File: src/rtl/ld_time_pkg.sv
// Shared types and constants for the ld_time scheduler.
package ld_time_pkg;

  localparam int unsigned SW_REG_W          = 32;
  localparam int unsigned TIME_W_DEF        = 64;
  localparam int unsigned LCNT_W_DEF        = 16;
  localparam int unsigned STATUS_CNT_W      = 16;

  localparam int unsigned CTRL_ARM_BIT      = 0;
  localparam int unsigned CTRL_ABORT_BIT    = 1;
  localparam int unsigned STATUS_ARMED_BIT  = 31;

  typedef enum logic [1:0] {
    IDLE  = 2'd0,
    ARMED = 2'd1,
    LOAD  = 2'd2
  } state_t;

endpackage

File: src/rtl/ld_time_sched_rise_det.sv
// Single-bit rising-edge detector; history is preloaded with the live input
// during reset so a level that is already high at release never fires.
module rise_det (
  input  logic clk,
  input  logic rst_n,
  input  logic din,
  output logic rise_c
);

  logic din_d;

  // History register, tracks the input during reset as well
  always_ff @(posedge clk) begin
    if (!rst_n) begin
      din_d <= din;
    end else begin
      din_d <= din;
    end
  end

  assign rise_c = din & ~din_d;

endmodule

File: src/rtl/ld_time_sched.sv
// Time-load scheduler: latches a software target time on arm, then loads the
// free-running sample-time counter on the next rising sync edge.
module ld_time_sched
  import ld_time_pkg::*;
#(
  parameter int unsigned TIME_W = TIME_W_DEF,
  parameter int unsigned LCNT_W = LCNT_W_DEF
) (
  input  logic                user_clk,
  input  logic                user_rst_n,
  input  logic [SW_REG_W-1:0] ld_time_msw,
  input  logic [SW_REG_W-1:0] ld_time_lsw,
  input  logic [SW_REG_W-1:0] ld_time_ctrl,
  input  logic                sync_in,
  output logic [TIME_W-1:0]   time_out,
  output logic                ld_pulse,
  output logic                armed,
  output logic [SW_REG_W-1:0] status
);

  state_t              state;
  state_t              state_nxt;
  logic                arm_re_c;
  logic                sync_re_c;
  logic                abort_c;
  logic                shadow_we_c;
  logic                load_c;
  logic [TIME_W-1:0]   shadow;
  logic [LCNT_W-1:0]   load_cnt;
  logic                ctrl_unused;

  assign abort_c     = ld_time_ctrl[CTRL_ABORT_BIT];
  assign ctrl_unused = ^ld_time_ctrl[SW_REG_W-1:2];

  rise_det u_arm_det (
    .clk    (user_clk),
    .rst_n  (user_rst_n),
    .din    (ld_time_ctrl[CTRL_ARM_BIT]),
    .rise_c (arm_re_c)
  );

  rise_det u_sync_det (
    .clk    (user_clk),
    .rst_n  (user_rst_n),
    .din    (sync_in),
    .rise_c (sync_re_c)
  );

  // FSM state register
  always_ff @(posedge user_clk) begin
    if (!user_rst_n) begin
      state <= IDLE;
    end else begin
      state <= state_nxt;
    end
  end

  // Next-state logic; abort dominates both arm and sync
  always_comb begin
    state_nxt = state;
    case (state)
      IDLE: begin
        if (arm_re_c && !abort_c) begin
          state_nxt = ARMED;
        end
      end
      ARMED: begin
        if (abort_c) begin
          state_nxt = IDLE;
        end else if (sync_re_c) begin
          state_nxt = LOAD;
        end
      end
      LOAD: begin
        state_nxt = IDLE;
      end
      default: begin
        state_nxt = IDLE;
      end
    endcase
  end

  // FSM outputs; a sync edge in ARMED keeps the old shadow even if re-armed
  always_comb begin
    shadow_we_c = 1'b0;
    load_c      = 1'b0;
    case (state)
      IDLE: begin
        shadow_we_c = arm_re_c & ~abort_c;
      end
      ARMED: begin
        shadow_we_c = arm_re_c & ~abort_c & ~sync_re_c;
      end
      LOAD: begin
        load_c = 1'b1;
      end
      default: begin
        shadow_we_c = 1'b0;
        load_c      = 1'b0;
      end
    endcase
  end

  // Shadow of the software target time
  always_ff @(posedge user_clk) begin
    if (!user_rst_n) begin
      shadow <= '0;
    end else if (shadow_we_c) begin
      shadow <= TIME_W'({ld_time_msw, ld_time_lsw});
    end
  end

  // Free-running sample-time counter with synchronous load
  always_ff @(posedge user_clk) begin
    if (!user_rst_n) begin
      time_out <= '0;
    end else if (load_c) begin
      time_out <= shadow;
    end else begin
      time_out <= time_out + TIME_W'(1);
    end
  end

  // Load strobe and wrapping load-event counter
  always_ff @(posedge user_clk) begin
    if (!user_rst_n) begin
      ld_pulse <= 1'b0;
      load_cnt <= '0;
    end else begin
      ld_pulse <= load_c;
      if (load_c) begin
        load_cnt <= load_cnt + LCNT_W'(1);
      end
    end
  end

  // Armed flag registered from the next state so it tracks the state register
  always_ff @(posedge user_clk) begin
    if (!user_rst_n) begin
      armed <= 1'b0;
    end else begin
      armed <= (state_nxt == ARMED);
    end
  end

  // Status word for software readback
  always_comb begin
    status                   = '0;
    status[STATUS_CNT_W-1:0] = STATUS_CNT_W'(load_cnt);
    status[STATUS_ARMED_BIT] = armed;
  end

endmodule

File: config.mk
export PLATFORM = asap7
export DESIGN_NAME = ld_time_sched
export DESIGN_NICKNAME = d
export VERILOG_FILES = /design/src/rtl/ld_time_pkg.sv /design/src/rtl/ld_time_sched_rise_det.sv /design/src/rtl/ld_time_sched.sv
export SDC_FILE = /design/constraint.sdc
export NUM_CORES = 1
export LEC_CHECK = 0
export BUFFER_PORTS_ARGS = -buffer_cell BUFx3_ASAP7_75t_R
export CORE_ASPECT_RATIO = 0.5
export CORE_MARGIN = 2.5
export CORE_UTILIZATION = 45
export CORNER = WC
export CTS_CLUSTER_SIZE = 40
export DETAILED_ROUTE_END_ITERATION = 10
export GPL_TIMING_DRIVEN = 0
export HOLD_SLACK_MARGIN = 12.0
export PLACE_DENSITY_LB_ADDON = 0.15
export SLEW_MARGIN = 20
export SYNTH_ARGS = -nofsm -noshare
export SYNTH_HDL_FRONTEND = slang
export SYNTH_SLANG_ARGS = --single-unit
File: constraint.sdc
# times in ps, capacitances in fF
create_clock -name user_clk -period 1420 [get_ports user_clk]
set_input_delay 71 -clock user_clk [delete_from_list [all_inputs] [get_ports user_clk]]
set_output_delay 71 -clock user_clk [all_outputs]
set_load 5 [all_outputs]
# Yosys cells after proc, flatten, opt, wreduce, memory -nomap -nowiden
# Index checks and enable logic that the tools add are counted.
[totals]
romBits = 0
ramBits = 0
latch_bits = 0
mem_count = 0
in_bits = 99
register_bits = 150
[op_classes]
multipliers = 0
n_shift = 0
n_reduce_logical = 3
div = 0
bitwise_logic = 8
muxes = 7
add_sub_neg = 2
n_eq_ne = 3
order_cmp = 0
[op_table]
columns = ["operator", "n"]
rows = [
  ["$add 64x1->64 const B", 1],
  ["$mux 64", 1],
  ["$add 16x1->16 const B", 1],
  ["$mux 2", 3],
  ["$and 1x1->1", 4],
  ["$eq 2x1->1 const B", 2],
  ["$not 1->1", 4],
  ["$pmux 2 s2", 1],
  ["$eq 2x2->1 const B", 1],
  ["$logic_not 2->1", 1],
  ["$pmux 1 s2", 1],
  ["$logic_and 1x1->1", 1],
  ["$logic_not 1->1", 1],
  ["$mux 1", 1],
]

# Depth between registers and ports, before layout
# Gate-level depths: netlist of the first run.
[depth]
depth_word = 6
depth_mapped = 9
ltp_nobuf = 6

# Hierarchy
# A second synthesis of the first run with hierarchy kept.
[hier_totals]
cells_unflattened = 905
hier_area_um2 = 110.064
[modules_own_cells]
columns = ["mod", "seq_area_each_um2", "cells_per_inst", "n_inst", "area_per_inst_um2"]
rows = [
  ["ld_time_sched", 42.865, 901, 1, 109.190],
  ["rise_det", 0.292, 2, 2, 0.437],
]

# Worst setup path before layout of the first run
# No wires, ideal clock.
[synth_path]
path_kind = "reg-to-reg"
start = "register time_out[0]"
end = "register time_out[45]"
required_time_ps = 1392.7
path_buffers = 3
stages_incl_launch_ff = 10
path_slack_ps = 866.3
arrival_ps = 526.4
setup_time_ps = 27.3
path_cell_list = "DFFHQNx1 OR4x1 OR4x1 BUFx6f OR4x1 BUFx6f OR3x1 NAND2x1 AO32x1 BUFx3"
[synth_via]
elab_chain_cells = 2
[synth_lines]
columns = ["element", "line_no", "rtl"]
rows = [
  ["start: declaration", "ld_time_sched.sv:15", "output logic [TIME_W-1:0] time_out,"],
  ["start signal: assignment", "ld_time_sched.sv:118", "time_out <= shadow;"],
  ["start signal: assignment", "ld_time_sched.sv:120", "time_out <= time_out + TIME_W'(1);"],
  ["$add 64x1->64", "ld_time_sched.sv:120", ""],
  ["$mux 64", "ld_time_sched.sv:117", "end else if (load_c) begin"],
]
# No other way between the ends.
# A chain may end at the register's enable or synchronous reset.

# Worst setup path after layout of the first run
# Same ends and word-level chain as after synthesis.

==> summary.txt, run 1 <==
Power
  • Pwr dens: 1930 nW/um^2
  • Leakage Power: 2060 nW
  • Worst VDD drop: 1580 uV

Critical path
  • CP endpoint kind: flop
  • Most used cell, CP: OR4x1
  • CP startpoint kind: flop
  • Buf/Inv on CP: 3
  • Max Fanout on Critical Path: 10
  • Worst path arrival time: 704 ps
  • Critical-path cell list: OR4x1, OR4x1, BUFx6f, OR4x1, BUFx6f, OR3x1, NAND2x1, AO32x1, BUFx3
  • Max stage delay on crit path: 99 ps
  • Max stage delay cell, worst path: DFFHQNx1
  • Reg2Reg Setup Slack: 807 ps
  • Setup CP Type: reg -> reg
  • Worst path required time: 1511 ps
  • Crit path max-delay family: simple AND/OR/NAND/NOR gates

Floorplan
  • Die area: 436 um^2
  • Initial core utilization: 46.3%
  • Die W: 27.1 um
  • Ports: 197
  • Std-Cell Rows: 40
  • CORE AREA: 239 um^2
  • Die Ht: 16.1 um

Synthesis
  • Synth Area per Inst: 0.121 um^2
  • Syn. warnings: 1
  • Ys flop type: DFFHQNx1
  • Synth async-reset ratio: 0%
  • Unique cell type count in the Yosys netlist: 31
  • Register area share after synthesis: 39.4%
  • Post-synthesis register bit count: 149
  • Post-synthesis cell count: 915
  • Post-Syn Area: 110 um^2

Run
  • Max Cap Viol: 0

Finish
  • Commonest non-fill, non-tap cells in the layout: BUFx2, BUFx3, DFFHQNx1
  • Ant diodes: 0
  • Final Util: 56.6%
  • Commonest non-fill, non-tap cell in the layout: BUFx2
  • Fin nets: 1205
  • Fin area: 135 um^2
  • Finished Layout Cells: 1199
  • Syn-to-layout area delta: 22.4%
  • Share of cells above drive strength 1: 44.0%

Timing
  • RSZ-0062 raised after global routing: false
  • Least-Margin Pin Slew: 128 ps
  • Pins over their slew limit: 0
  • Clock Skews: 9.96 ps
  • Max-slew headroom: 59.9%
  • Min Hold Slack: 31.1 ps
  • Hold Fails Final Rpt: 0
  • Clock period minus worst slack: 613 ps
  • Fin Setup TNS: 0 ps
  • Fmax: 1.63 GHz
  • Final Cycle Share: 43.2%
  • Finish-stage setup viols: 0

GRT
  • First-pass GRT wire length: 4.30 mm
  • Grt ovf: 0
  • Largest net degree at the start of global routing: 17
  • Total Routing Usage GR: 7.92%
  • Via count of the first global-routing pass: 7794

Routing
  • Via/cell ratio: 7.19
  • DR iter-0 viols: 177
  • DR WL M4: 286 um
  • Post-DRT Antenna Nets: 0
  • DRC Markers: 0
  • Routed length per instance: 2.44 um
  • Post-Route WL: 2.92 mm
  • Vias: 8618
  • Total iterations of the first detailed-routing run: 4
  • M3 routed wirelength: 1.37 mm
  • DRT M2 WL: 1.07 mm

Clock tree
  • Max H-tree Level: 4
  • Worst-Skew Late Latency: 115 ps
  • Root Buffer: BUFx8
  • Clk slew on worst S/H paths: 19 ps
  • Max Root-Sink Buffers: 2
  • CTS Buf Count: 17
  • CTS tree: done
  • Gates resized, CTS repair: 0
  • CTS sink count: 149

Place
  • Placed cell area: 126 um^2
  • Placed cells: 1159
  • Input/output buffers: 150
  • GPL Wtd Cong: 0.567
  • Final HPWL DP: 2.28 mm

Run status
  • Status: finished clean

Worst hold path
  • HP Class: in -> reg
==> per-layer routing <==
layer,vias to the layer above,track usage (%)
M5,2,3.61
M7,-,0
M6,0,0
M3,528,15.5
M4,162,3.49
M2,4582,16.2
M1,3344,-
==> path summary, 6_finish.rpt <==
| path | endpoint | cells past startpoint | startpoint |
|---|---|---|---|
| hold reg to reg | time_out[46] | 1 | shadow[46] |
| setup / recovery | time_out[45] | 9 | time_out[0] |
| setup reg to reg | time_out[45] | 9 | time_out[0] |
| hold / removal | shadow[14] | 3 | ld_time_lsw[14] |
==> area by class of cell <==
type	instances	area, um^2
Buffer	159	11.8
Clock buffer	25	7.55
Clock inverter	7	0.539
Fill cell	1349	103
Inverter	118	5.16
Multi-Input combinational cell	488	49.9
Sequential cell	149	43.4
Tap cell	80	2.33
Tie cell	15	0.656
Timing Repair Buffer	158	13.7
==> flip-flops by register name (all words and copies together) (netlist names) <==
register,flops
time_out,64
state,2
shadow,64
u_arm_det.din_d,1
load_cnt,16
u_sync_det.din_d,1
ld_pulse,1
==> synthesized netlist by cell type, types with 9 or more instances <==
master | instances | share of area, %
OA211x2 | 72 | 7.6
AO32x1 | 21 | 2.2
NAND2x1 | 95 | 7.5
OR4x1 | 32 | 3.0
AND3x1 | 43 | 3.4
OR2x2 | 20 | 1.6
OAI21x1 | 18 | 1.9
OR5x1 | 11 | 1.2
DFFHQNx1 | 149 | 39
NOR2x1 | 32 | 2.5
XNOR2x2 | 19 | 2.8
OA21x2 | 16 | 1.5
AND4x1 | 9 | 0.83
INVx1 | 118 | 4.7
OR3x1 | 50 | 4.0
AND2x2 | 13 | 1.0
BUFx2 | 153 | 10
AO21x1 | 14 | 1.1
==> tightest hold or removal path, delay by kind of cell <==
family | cells | cell delay [ps]
compound gates | 1 | 45
buf+inv | 2 | 50
==> per-stage QoR <==
stage | setup WS, ps | power [W]
after floorplan | 866 | 0.000121
after global placement | 813 | 0.000127
after detailed placement | 813 | 0.000128
after CTS | 812 | 0.000262
after global routing | 791 | 0.000267
final | 807 | 0.000261
==> cells by family after synthesis <==
logic type / Yosys count / share of synthesized area [%]
compound gates: 154 / 16.1
other cells: 1 / 0.0396
xor+xnor: 22 / 3.22
flops: 149 / 39.4
buf+inv: 277 / 15.4
simple gates: 312 / 25.9
==> report_power, final <==
part | switching [W] | internal, W
sequential | 0.00000204 | 0.000102
clock | 0.0000447 | 0.0000913
combinational | 0.00000868 | 0.0000107
total | 0.0000555 | 0.000204
==> repair_timing <==
item | CTS | global route
setup buffers | 0 | 0
hold endpoints to repair | 4 | 0
hold buffers | 8 | 0
Power figures use the tool's default switching activity.
==> inputs of run 2 (changes only) <==
- clock period: 1420 -> 610 ps (I/O delays scaled with it)
==> run 2 against run 1 <==
Effect of this change:
- die area is the same
- fmax is 1.9% higher
- global-route usage is 0.11 points higher
- first-iteration DRC count is 8.5% higher
- critical path depth did not move
- cell count up 6.3%
- sequential share of layout area down 1.3 points
- non-clock buffer count grew 75
- hold slack got worse by 13 ps
- final area is 4.1% higher
- power grew 130%
- worst setup slack worse by 800 ps
==> summary.txt, run 2 (synthesis gave the netlist of run 1 again) <==
Routing
  • Routed length per instance: 2.32 um (-4.8%)
  • Post-Route WL: 2.96 mm (+1.2%)
  • Vias: 8835 (+2.5%)
  • Total iterations of the first detailed-routing run: 4 (unchanged)
  • Post-DRT Antenna Nets: 0 (unchanged)
  • DRC Markers: 0 (unchanged)
  • Via/cell ratio: 6.93 (-3.5%)
  • DR iter-0 viols: 192 (+8.5%)

Clock tree
  • Worst-Skew Late Latency: 114 ps (-2 ps)
  • Max Root-Sink Buffers: 2 (unchanged)
  • CTS Buf Count: 17 (unchanged)
  • Clk slew on worst S/H paths: 19 ps (about the same)
  • Root Buffer: BUFx8
  • Max H-tree Level: 4 (unchanged)
  • CTS tree: done
  • CTS sink count: 149 (unchanged)

Critical path
  • Setup CP Type: reg -> reg
  • Reg2Reg Setup Slack: 9 ps (-798 ps)
  • CP startpoint kind: flop
  • R2R depth: 9 (unchanged)
  • Critical path startpoint: time_out[0]
  • Worst r2r src: time_out[0]
  • Max Fanout on Critical Path: 10 (unchanged)
  • Worst path required time: 701 ps (-810 ps)
  • Worst path arrival time: 693 ps (-12 ps)
  • CP endpoint kind: flop
  • Max stage delay cell, worst path: DFFHQNx1
  • Max stage delay on crit path: 92 ps (-7 ps)
  • Critical-path cell list: OR4x2, OR4x1, BUFx6f, OR4x1, BUFx6f, OR3x1, NAND2x1, AO32x1, BUFx3
  • Critical R2R Capture: time_out[45]

GRT
  • Grt ovf: 0 (unchanged)
  • Total Routing Usage GR: 8.03% (+0.11 points)
  • Via count of the first global-routing pass: 8138 (+4.4%)
  • First-pass GRT wire length: 4.39 mm (+2.1%)
  • Largest net degree at the start of global routing: 17 (unchanged)

Finish
  • Fin area: 141 um^2 (+4.1%)
  • Regs by FF count: shadow: 64 flops, time_out: 64 flops, load_cnt: 16 flops
  • Fill count: 1351 (+0.15%)
  • Commonest non-fill, non-tap cells in the layout: BUFx2, BUFx3, DFFHQNx1
  • Commonest non-fill, non-tap cell in the layout: BUFx2
  • Ant diodes: 0 (unchanged)
  • Syn-to-layout area delta: 27.4%
  • Fin nets: 1280 (+6.2%)
  • Share of cells above drive strength 1: 47.6% (+3.6 points)

Timing
  • Finish-stage setup viols: 0 (unchanged)
  • Min Hold Slack: 18.3 ps (-12.8 ps)
  • Final Cycle Share: 98.6% (+55 points)
  • Clock Skews: 8.79 ps (-1.17 ps)
  • Clock period minus worst slack: 601 ps (-11.5 ps)
  • Pins over their slew limit: 0 (unchanged)
  • Fmax: 1.66 GHz (+1.9%)
  • Least-Margin Pin Slew: 125 ps (-3.75 ps)
  • Max-slew headroom: 61.1% (+1.2 points)
  • Fin Setup TNS: 0 ps (unchanged)
  • Hold Fails Final Rpt: 0 (unchanged)

Power
  • Reg power frac: 39.6% (-0.3 points)
  • Worst VDD drop: 3760 uV (+140%)
  • Clock power frac: 51.8% (-0.3 points)
  • Int Power: 0.000479 W (+130%)
  • Psw: 0.000131 W (+140%)
  • Comb pwr share: 8.7% (+0.7 points)
  • Pwr dens: 4350 nW/um^2 (+120%)
  • Leakage Power: 2140 nW (+3.6%)
  • Switching Fraction: 21.4% (+0.15 points)

Worst hold path
  • Hold depth: 4 (+1)
  • Hold-critical path endpoint: shadow[51]
  • Hold Path Origin: ld_time_msw[19]
  • HP Class: in -> reg

Floorplan
  • Die Ht: 16.1 um (unchanged)
  • Std-Cell Rows: 40 (unchanged)
  • Die W: 27.1 um (unchanged)
  • CORE AREA: 239 um^2 (unchanged)
  • Initial core utilization: 46.3% (unchanged)
  • Die area: 436 um^2 (unchanged)
  • Ports: 197 (unchanged)

Place
  • Placed cell area: 126 um^2 (unchanged)
  • Input/output buffers: 150 (unchanged)
  • Final HPWL DP: 2.28 mm (unchanged)
  • GPL Wtd Cong: 0.567 (unchanged)

Run
  • Max Cap Viol: 0 (unchanged)

Run status
  • Status: finished clean
## run 2: worst max-delay path, delay by kind of cell, from the launching register on
family / cells / cell delay, ps
flops: 1 / 92
simple gates: 5 / 328
buf+inv: 3 / 116
compound gates: 1 / 39
## run 2: routing by layer
| layer | GRT usage [%] | wire, um |
|---|---|---|
| M2 | 16.5 | 1070 |
| M4 | 3.24 | 290 |
| M6 | 0 | 0 |
| M7 | 0 | 0 |
| M3 | 16.1 | 1420 |
| M5 | 3.32 | 176 |
## run 2: timing repair
item / CTS / global route
setup buffers: 0 / 8
endpoints found under the hold margin: 68 / 0
hold buffers: 75 / 0
endpoints found under the setup margin: 0 / 3
resized for setup: 0 / 1
## run 2: stage by stage
stage | utilization, % | setup WS [ps] | total power, W | cells
finish | 58.9 | 8.62 | 0.000612 | 1274
floorplan | - | 56.3 | 0.000281 | 929
detailed placement | 53.0 | 2.62 | 0.000294 | 1159
global placement | 53.0 | 2.84 | 0.000294 | 1159
CTS | 58.7 | 2.20 | 0.000614 | 1266
global route | 58.9 | -1.63 | 0.000625 | 1274
## run 2: power groups by stage
stage,Sequential [W],Combinational (W),Clock (W)
2_1_floorplan,0.000248,0.0000327,0
3_3_place_gp,0.000249,0.0000455,0
3_5_place_dp,0.000249,0.0000458,0
4_1_cts,0.000242,0.0000525,0.000319
5_1_grt,0.000242,0.0000556,0.000327
6_report,0.000242,0.0000531,0.000317
## run 2: worst max path at each step
| stage | end | slack, ps |
|---|---|---|
| global route | time_out[45] | -2 |
| floorplan | time_out[45] | 56 |
| finish | time_out[45] | 9 |
| CTS | time_out[45] | 2 |
| detailed placement | time_out[45] | 3 |
| global placement | time_out[45] | 3 |
## run 2: layout make-up
cell class	count	area, um^2	area share, %
Clock inverter	7	0.539	0.384
Sequential cell	149	43.4	30.9
Timing Repair Buffer	233	19.2	13.6
Buffer	159	11.8	8.39
Inverter	118	5.16	3.67
Tap cell	80	2.33	1.66
Tie cell	15	0.656	0.467
Multi-Input combinational cell	488	49.9	35.5
Clock buffer	25	7.55	5.37
==> inputs of run 3 (changes only) <==
- ABC_AREA: unset -> 1
- CAP_MARGIN: unset -> 20
- CTS_CLUSTER_SIZE: 40 -> 25
==> run 3 against run 2 <==
Effect of this change:
- sequential share of layout area decreased by 4.9 points
- via count rose by 15%
- synthesized area increased by 16%
- largest cell class unchanged
- sequential cell count unchanged
- critical path depth stayed put
==> summary.txt, run 3 <==
Run status
  • Status: finished clean

GRT
  • First-pass GRT wire length: 5.09 mm (+16%)
  • Largest net degree at the start of global routing: 17 (unchanged)
  • Grt ovf: 0 (unchanged)
  • Total Routing Usage GR: 8.41% (+0.38 points)
  • Via count of the first global-routing pass: 9824 (+21%)

Timing
  • Pins over their slew limit: 0 (unchanged)
  • Clock Skews: 9.50 ps (+0.705 ps)
  • Fmax: 2.18 GHz (+31%)
  • Min Hold Slack: 20.5 ps (+2.22 ps)
  • Least-Margin Pin Slew: 161 ps (+36.0 ps)
  • Finish-stage setup viols: 0 (unchanged)
  • RSZ-0062 raised after global routing: false
  • Clock period minus worst slack: 458 ps (-144 ps)
  • Final Cycle Share: 75.0% (-24 points)
  • Max-slew headroom: 49.8% (-11 points)
  • Worst setup margin: 152 ps (+144 ps)
  • Hold Fails Final Rpt: 0 (unchanged)
  • Fin Setup TNS: 0 ps (unchanged)

Power
  • Leakage Power: 2290 nW (+7.4%)
  • Reg power frac: 39.4% (-0.2 points)
  • Clock power frac: 50.4% (-1.4 points)
  • Switching Fraction: 21.6% (+0.25 points)
  • Pwr dens: 3610 nW/um^2 (-17%)
  • Int Power: 0.000471 W (-1.6%)
  • Worst VDD drop: 3200 uV (-15%)
  • Comb pwr share: 10.2% (+1.5 points)
  • Psw: 0.000131 W (about the same)

Synthesis
  • Top cells by count, synth: AOI21x1, DFFHQNx1, NOR2x1, INVx1, NAND2x1
  • Top-count cell post-synth: AOI21x1
  • Synth top area cells: DFFHQNx1, AOI21x1, NOR2x1
  • Post-synthesis register bit count: 149 (unchanged)
  • Syn. warnings: 1 (unchanged)
  • Top cell type's share of synthesized area: 33.9% (-5.4 points)
  • Register area share after synthesis: 33.9% (-5.4 points)
  • Synth async-reset ratio: 0% (unchanged)
  • Synth Area per Inst: 0.125 um^2 (+3.5%)
  • Area leader, netlist: DFFHQNx1
  • Ys flop type: DFFHQNx1
  • Post-synthesis cell count: 1026 (+12%)
  • Unique cell type count in the Yosys netlist: 34 (+9.7%)
  • Post-Syn Area: 128 um^2 (+16%)

Run
  • Max Cap Viol: 0 (unchanged)

Critical path
  • CP endpoint kind: flop
  • Worst path required time: 697 ps (-4 ps)
  • Worst r2r src: state[1]
  • Max stage delay cell, worst path: DFFHQNx1
  • Max stage delay on crit path: 108 ps (+16 ps)
  • Worst path arrival time: 545 ps (-148 ps)
  • Critical R2R Capture: shadow[54]
  • CP startpoint kind: flop
  • Max Fanout on Critical Path: 10 (unchanged)
  • Setup CP Type: reg -> reg
  • Critical-path cell list: INVx3, AOI211x1, AO21x1, NAND3x1, BUFx6f, BUFx12f, OAI21x1, BUFx2, AOI21x1
  • R2R depth: 9 (unchanged)
  • Reg2Reg Setup Slack: 152 ps (+144 ps)

Finish
  • Finished Layout Cells: 1515 (+19%)
  • Syn-to-layout area delta: 30.5%
  • Commonest non-fill, non-tap cells in the layout: BUFx2, BUFx3, AOI21x1
  • Ant diodes: 0 (unchanged)
  • Share of cells above drive strength 1: 38.5% (-9.1 points)
  • Commonest non-fill, non-tap cell in the layout: BUFx2
  • Fin nets: 1515 (+18%)
  • Regs by FF count: shadow: 64 flops, time_out: 64 flops, load_cnt: 16 flops

Clock tree
  • Gates resized, CTS repair: 0 (unchanged)
  • CTS tree: done
  • Clk slew on worst S/H paths: 19 ps (about the same)
  • CTS Buf Count: 17 (unchanged)
  • Worst-Skew Late Latency: 116 ps (+2 ps)
  • Root Buffer: BUFx8
  • CTS sink count: 149 (unchanged)
  • Max H-tree Level: 4 (unchanged)
  • Max Root-Sink Buffers: 2 (unchanged)

Worst hold path
  • Hold Path Origin: ld_time_lsw[20]
  • Hold-critical path endpoint: shadow[20]
  • Hold depth: 6 (+2)
  • HP Class: in -> reg

Floorplan
  • CORE AREA: 276 um^2 (+16%)
  • Initial core utilization: 46.4% (+0.15 points)
  • Std-Cell Rows: 43 (+7.5%)
  • Die W: 28.9 um (+6.3%)
  • Die area: 488 um^2 (+12%)
  • Ports: 197 (unchanged)
  • Die Ht: 16.9 um (+5.3%)

Routing
  • Total iterations of the first detailed-routing run: 3 (-1)
  • DR iter-0 viols: 176 (-8.3%)
  • Post-Route WL: 3.36 mm (+14%)
  • Via/cell ratio: 6.71 (-3.3%)
  • Post-DRT Antenna Nets: 0 (unchanged)
  • Routed length per instance: 2.22 um (-4.5%)
  • Vias: 10200 (+15%)
  • DRC Markers: 0 (unchanged)

Place
  • GPL Wtd Cong: 0.571 (+0.74%)
  • Input/output buffers: 151 (+0.67%)
  • Post-Place Setup Slack: 179 ps (+176 ps)
  • Final HPWL DP: 2.64 mm (+16%)
  • Placed cells: 1277 (+10%)
[run 3: changes by cell type in the layout (fill, tap and decap cells not counted), moves of 47 or more]
cell / previous run / this run
OR3x1: 50 / 3
OA211x2: 72 / 1
AOI21x1: 4 / 152
NOR2x1: 32 / 146
AO21x1: 14 / 73
OAI21x1: 18 / 91
[run 3: power by group through the flow]
stage / logic [W] / clock network, W / registers [W]
floorplan: 0.0000295 / 0 / 0.000244
global placement: 0.0000431 / 0 / 0.000245
detailed placement: 0.0000435 / 0 / 0.000245
CTS: 0.0000610 / 0.000307 / 0.000238
global route: 0.0000645 / 0.000316 / 0.000238
finish: 0.0000617 / 0.000304 / 0.000238
[run 3: worst max-delay path by stage]
stage           startpoint  depth (start not counted)           end
3_3_place_gp   time_out[6]                          9  time_out[57]
6_report          state[1]                          9    shadow[54]
5_1_grt           state[1]                          9    shadow[52]
2_1_floorplan  time_out[8]                          8  time_out[35]
3_5_place_dp   time_out[6]                          9  time_out[49]
4_1_cts           state[1]                          9    shadow[58]
[run 3: final cells by class]
class	instances	area [um^2]
Fill cell	1453	109
Multi-Input combinational cell	693	72.8
Sequential cell	149	43.4
Timing Repair Buffer	357	28.2
Clock buffer	30	7.58
Buffer	66	6.46
Inverter	117	5.28
Tap cell	86	2.51
Tie cell	15	0.656
Clock inverter	2	0.175
[run 3: worst max-delay path, delay by kind of cell, from the launching register on]
family | cells | cell delay (ps)
buffers and inverters | 4 | 174
DFF | 1 | 108
AOI/OAI and AO/OA | 4 | 106
and+or+nand+nor | 1 | 30
[run 3: cells by family (layout without fill, tap and decap cells)]
kind of cell              count (synthesis)  after routing  share of synthesized area (%)
AOI/OAI and AO/OA                       335            335                           29.0
DFF                                     149            149                           33.9
other                                     1             15                         0.0342
buffers and inverters                   183            572                           9.17
xor gates and xnor gates                 29             29                           3.69
and+or+nand+nor                         329            329                           24.2
[run 3: layer usage]
layer  GRT usage (%)  vias to the layer above  wire, um
M7                 0                        -         0
M6                 0                        0         0
M5              3.34                        0       209
M4              2.58                      181       248
M3              17.5                      478      1660
M2              17.3                     5457      1240
M1                 -                     4047         -
[run 3: what timing repair did]
action,4_1_cts,5_1_grt
hold buffers,206,0
endpoints found under the hold margin,69,0
setup buffers,0,0
[run 3: per-stage QoR]
stage | area [um^2] | utilization (%) | power (W)
finish | 167 | 60.6 | 0.000604
global route | 167 | 60.6 | 0.000618
CTS | 167 | 60.6 | 0.000606
detailed placement | 144 | 52.3 | 0.000288
global placement | 144 | 52.3 | 0.000288
floorplan | 129 | - | 0.000274
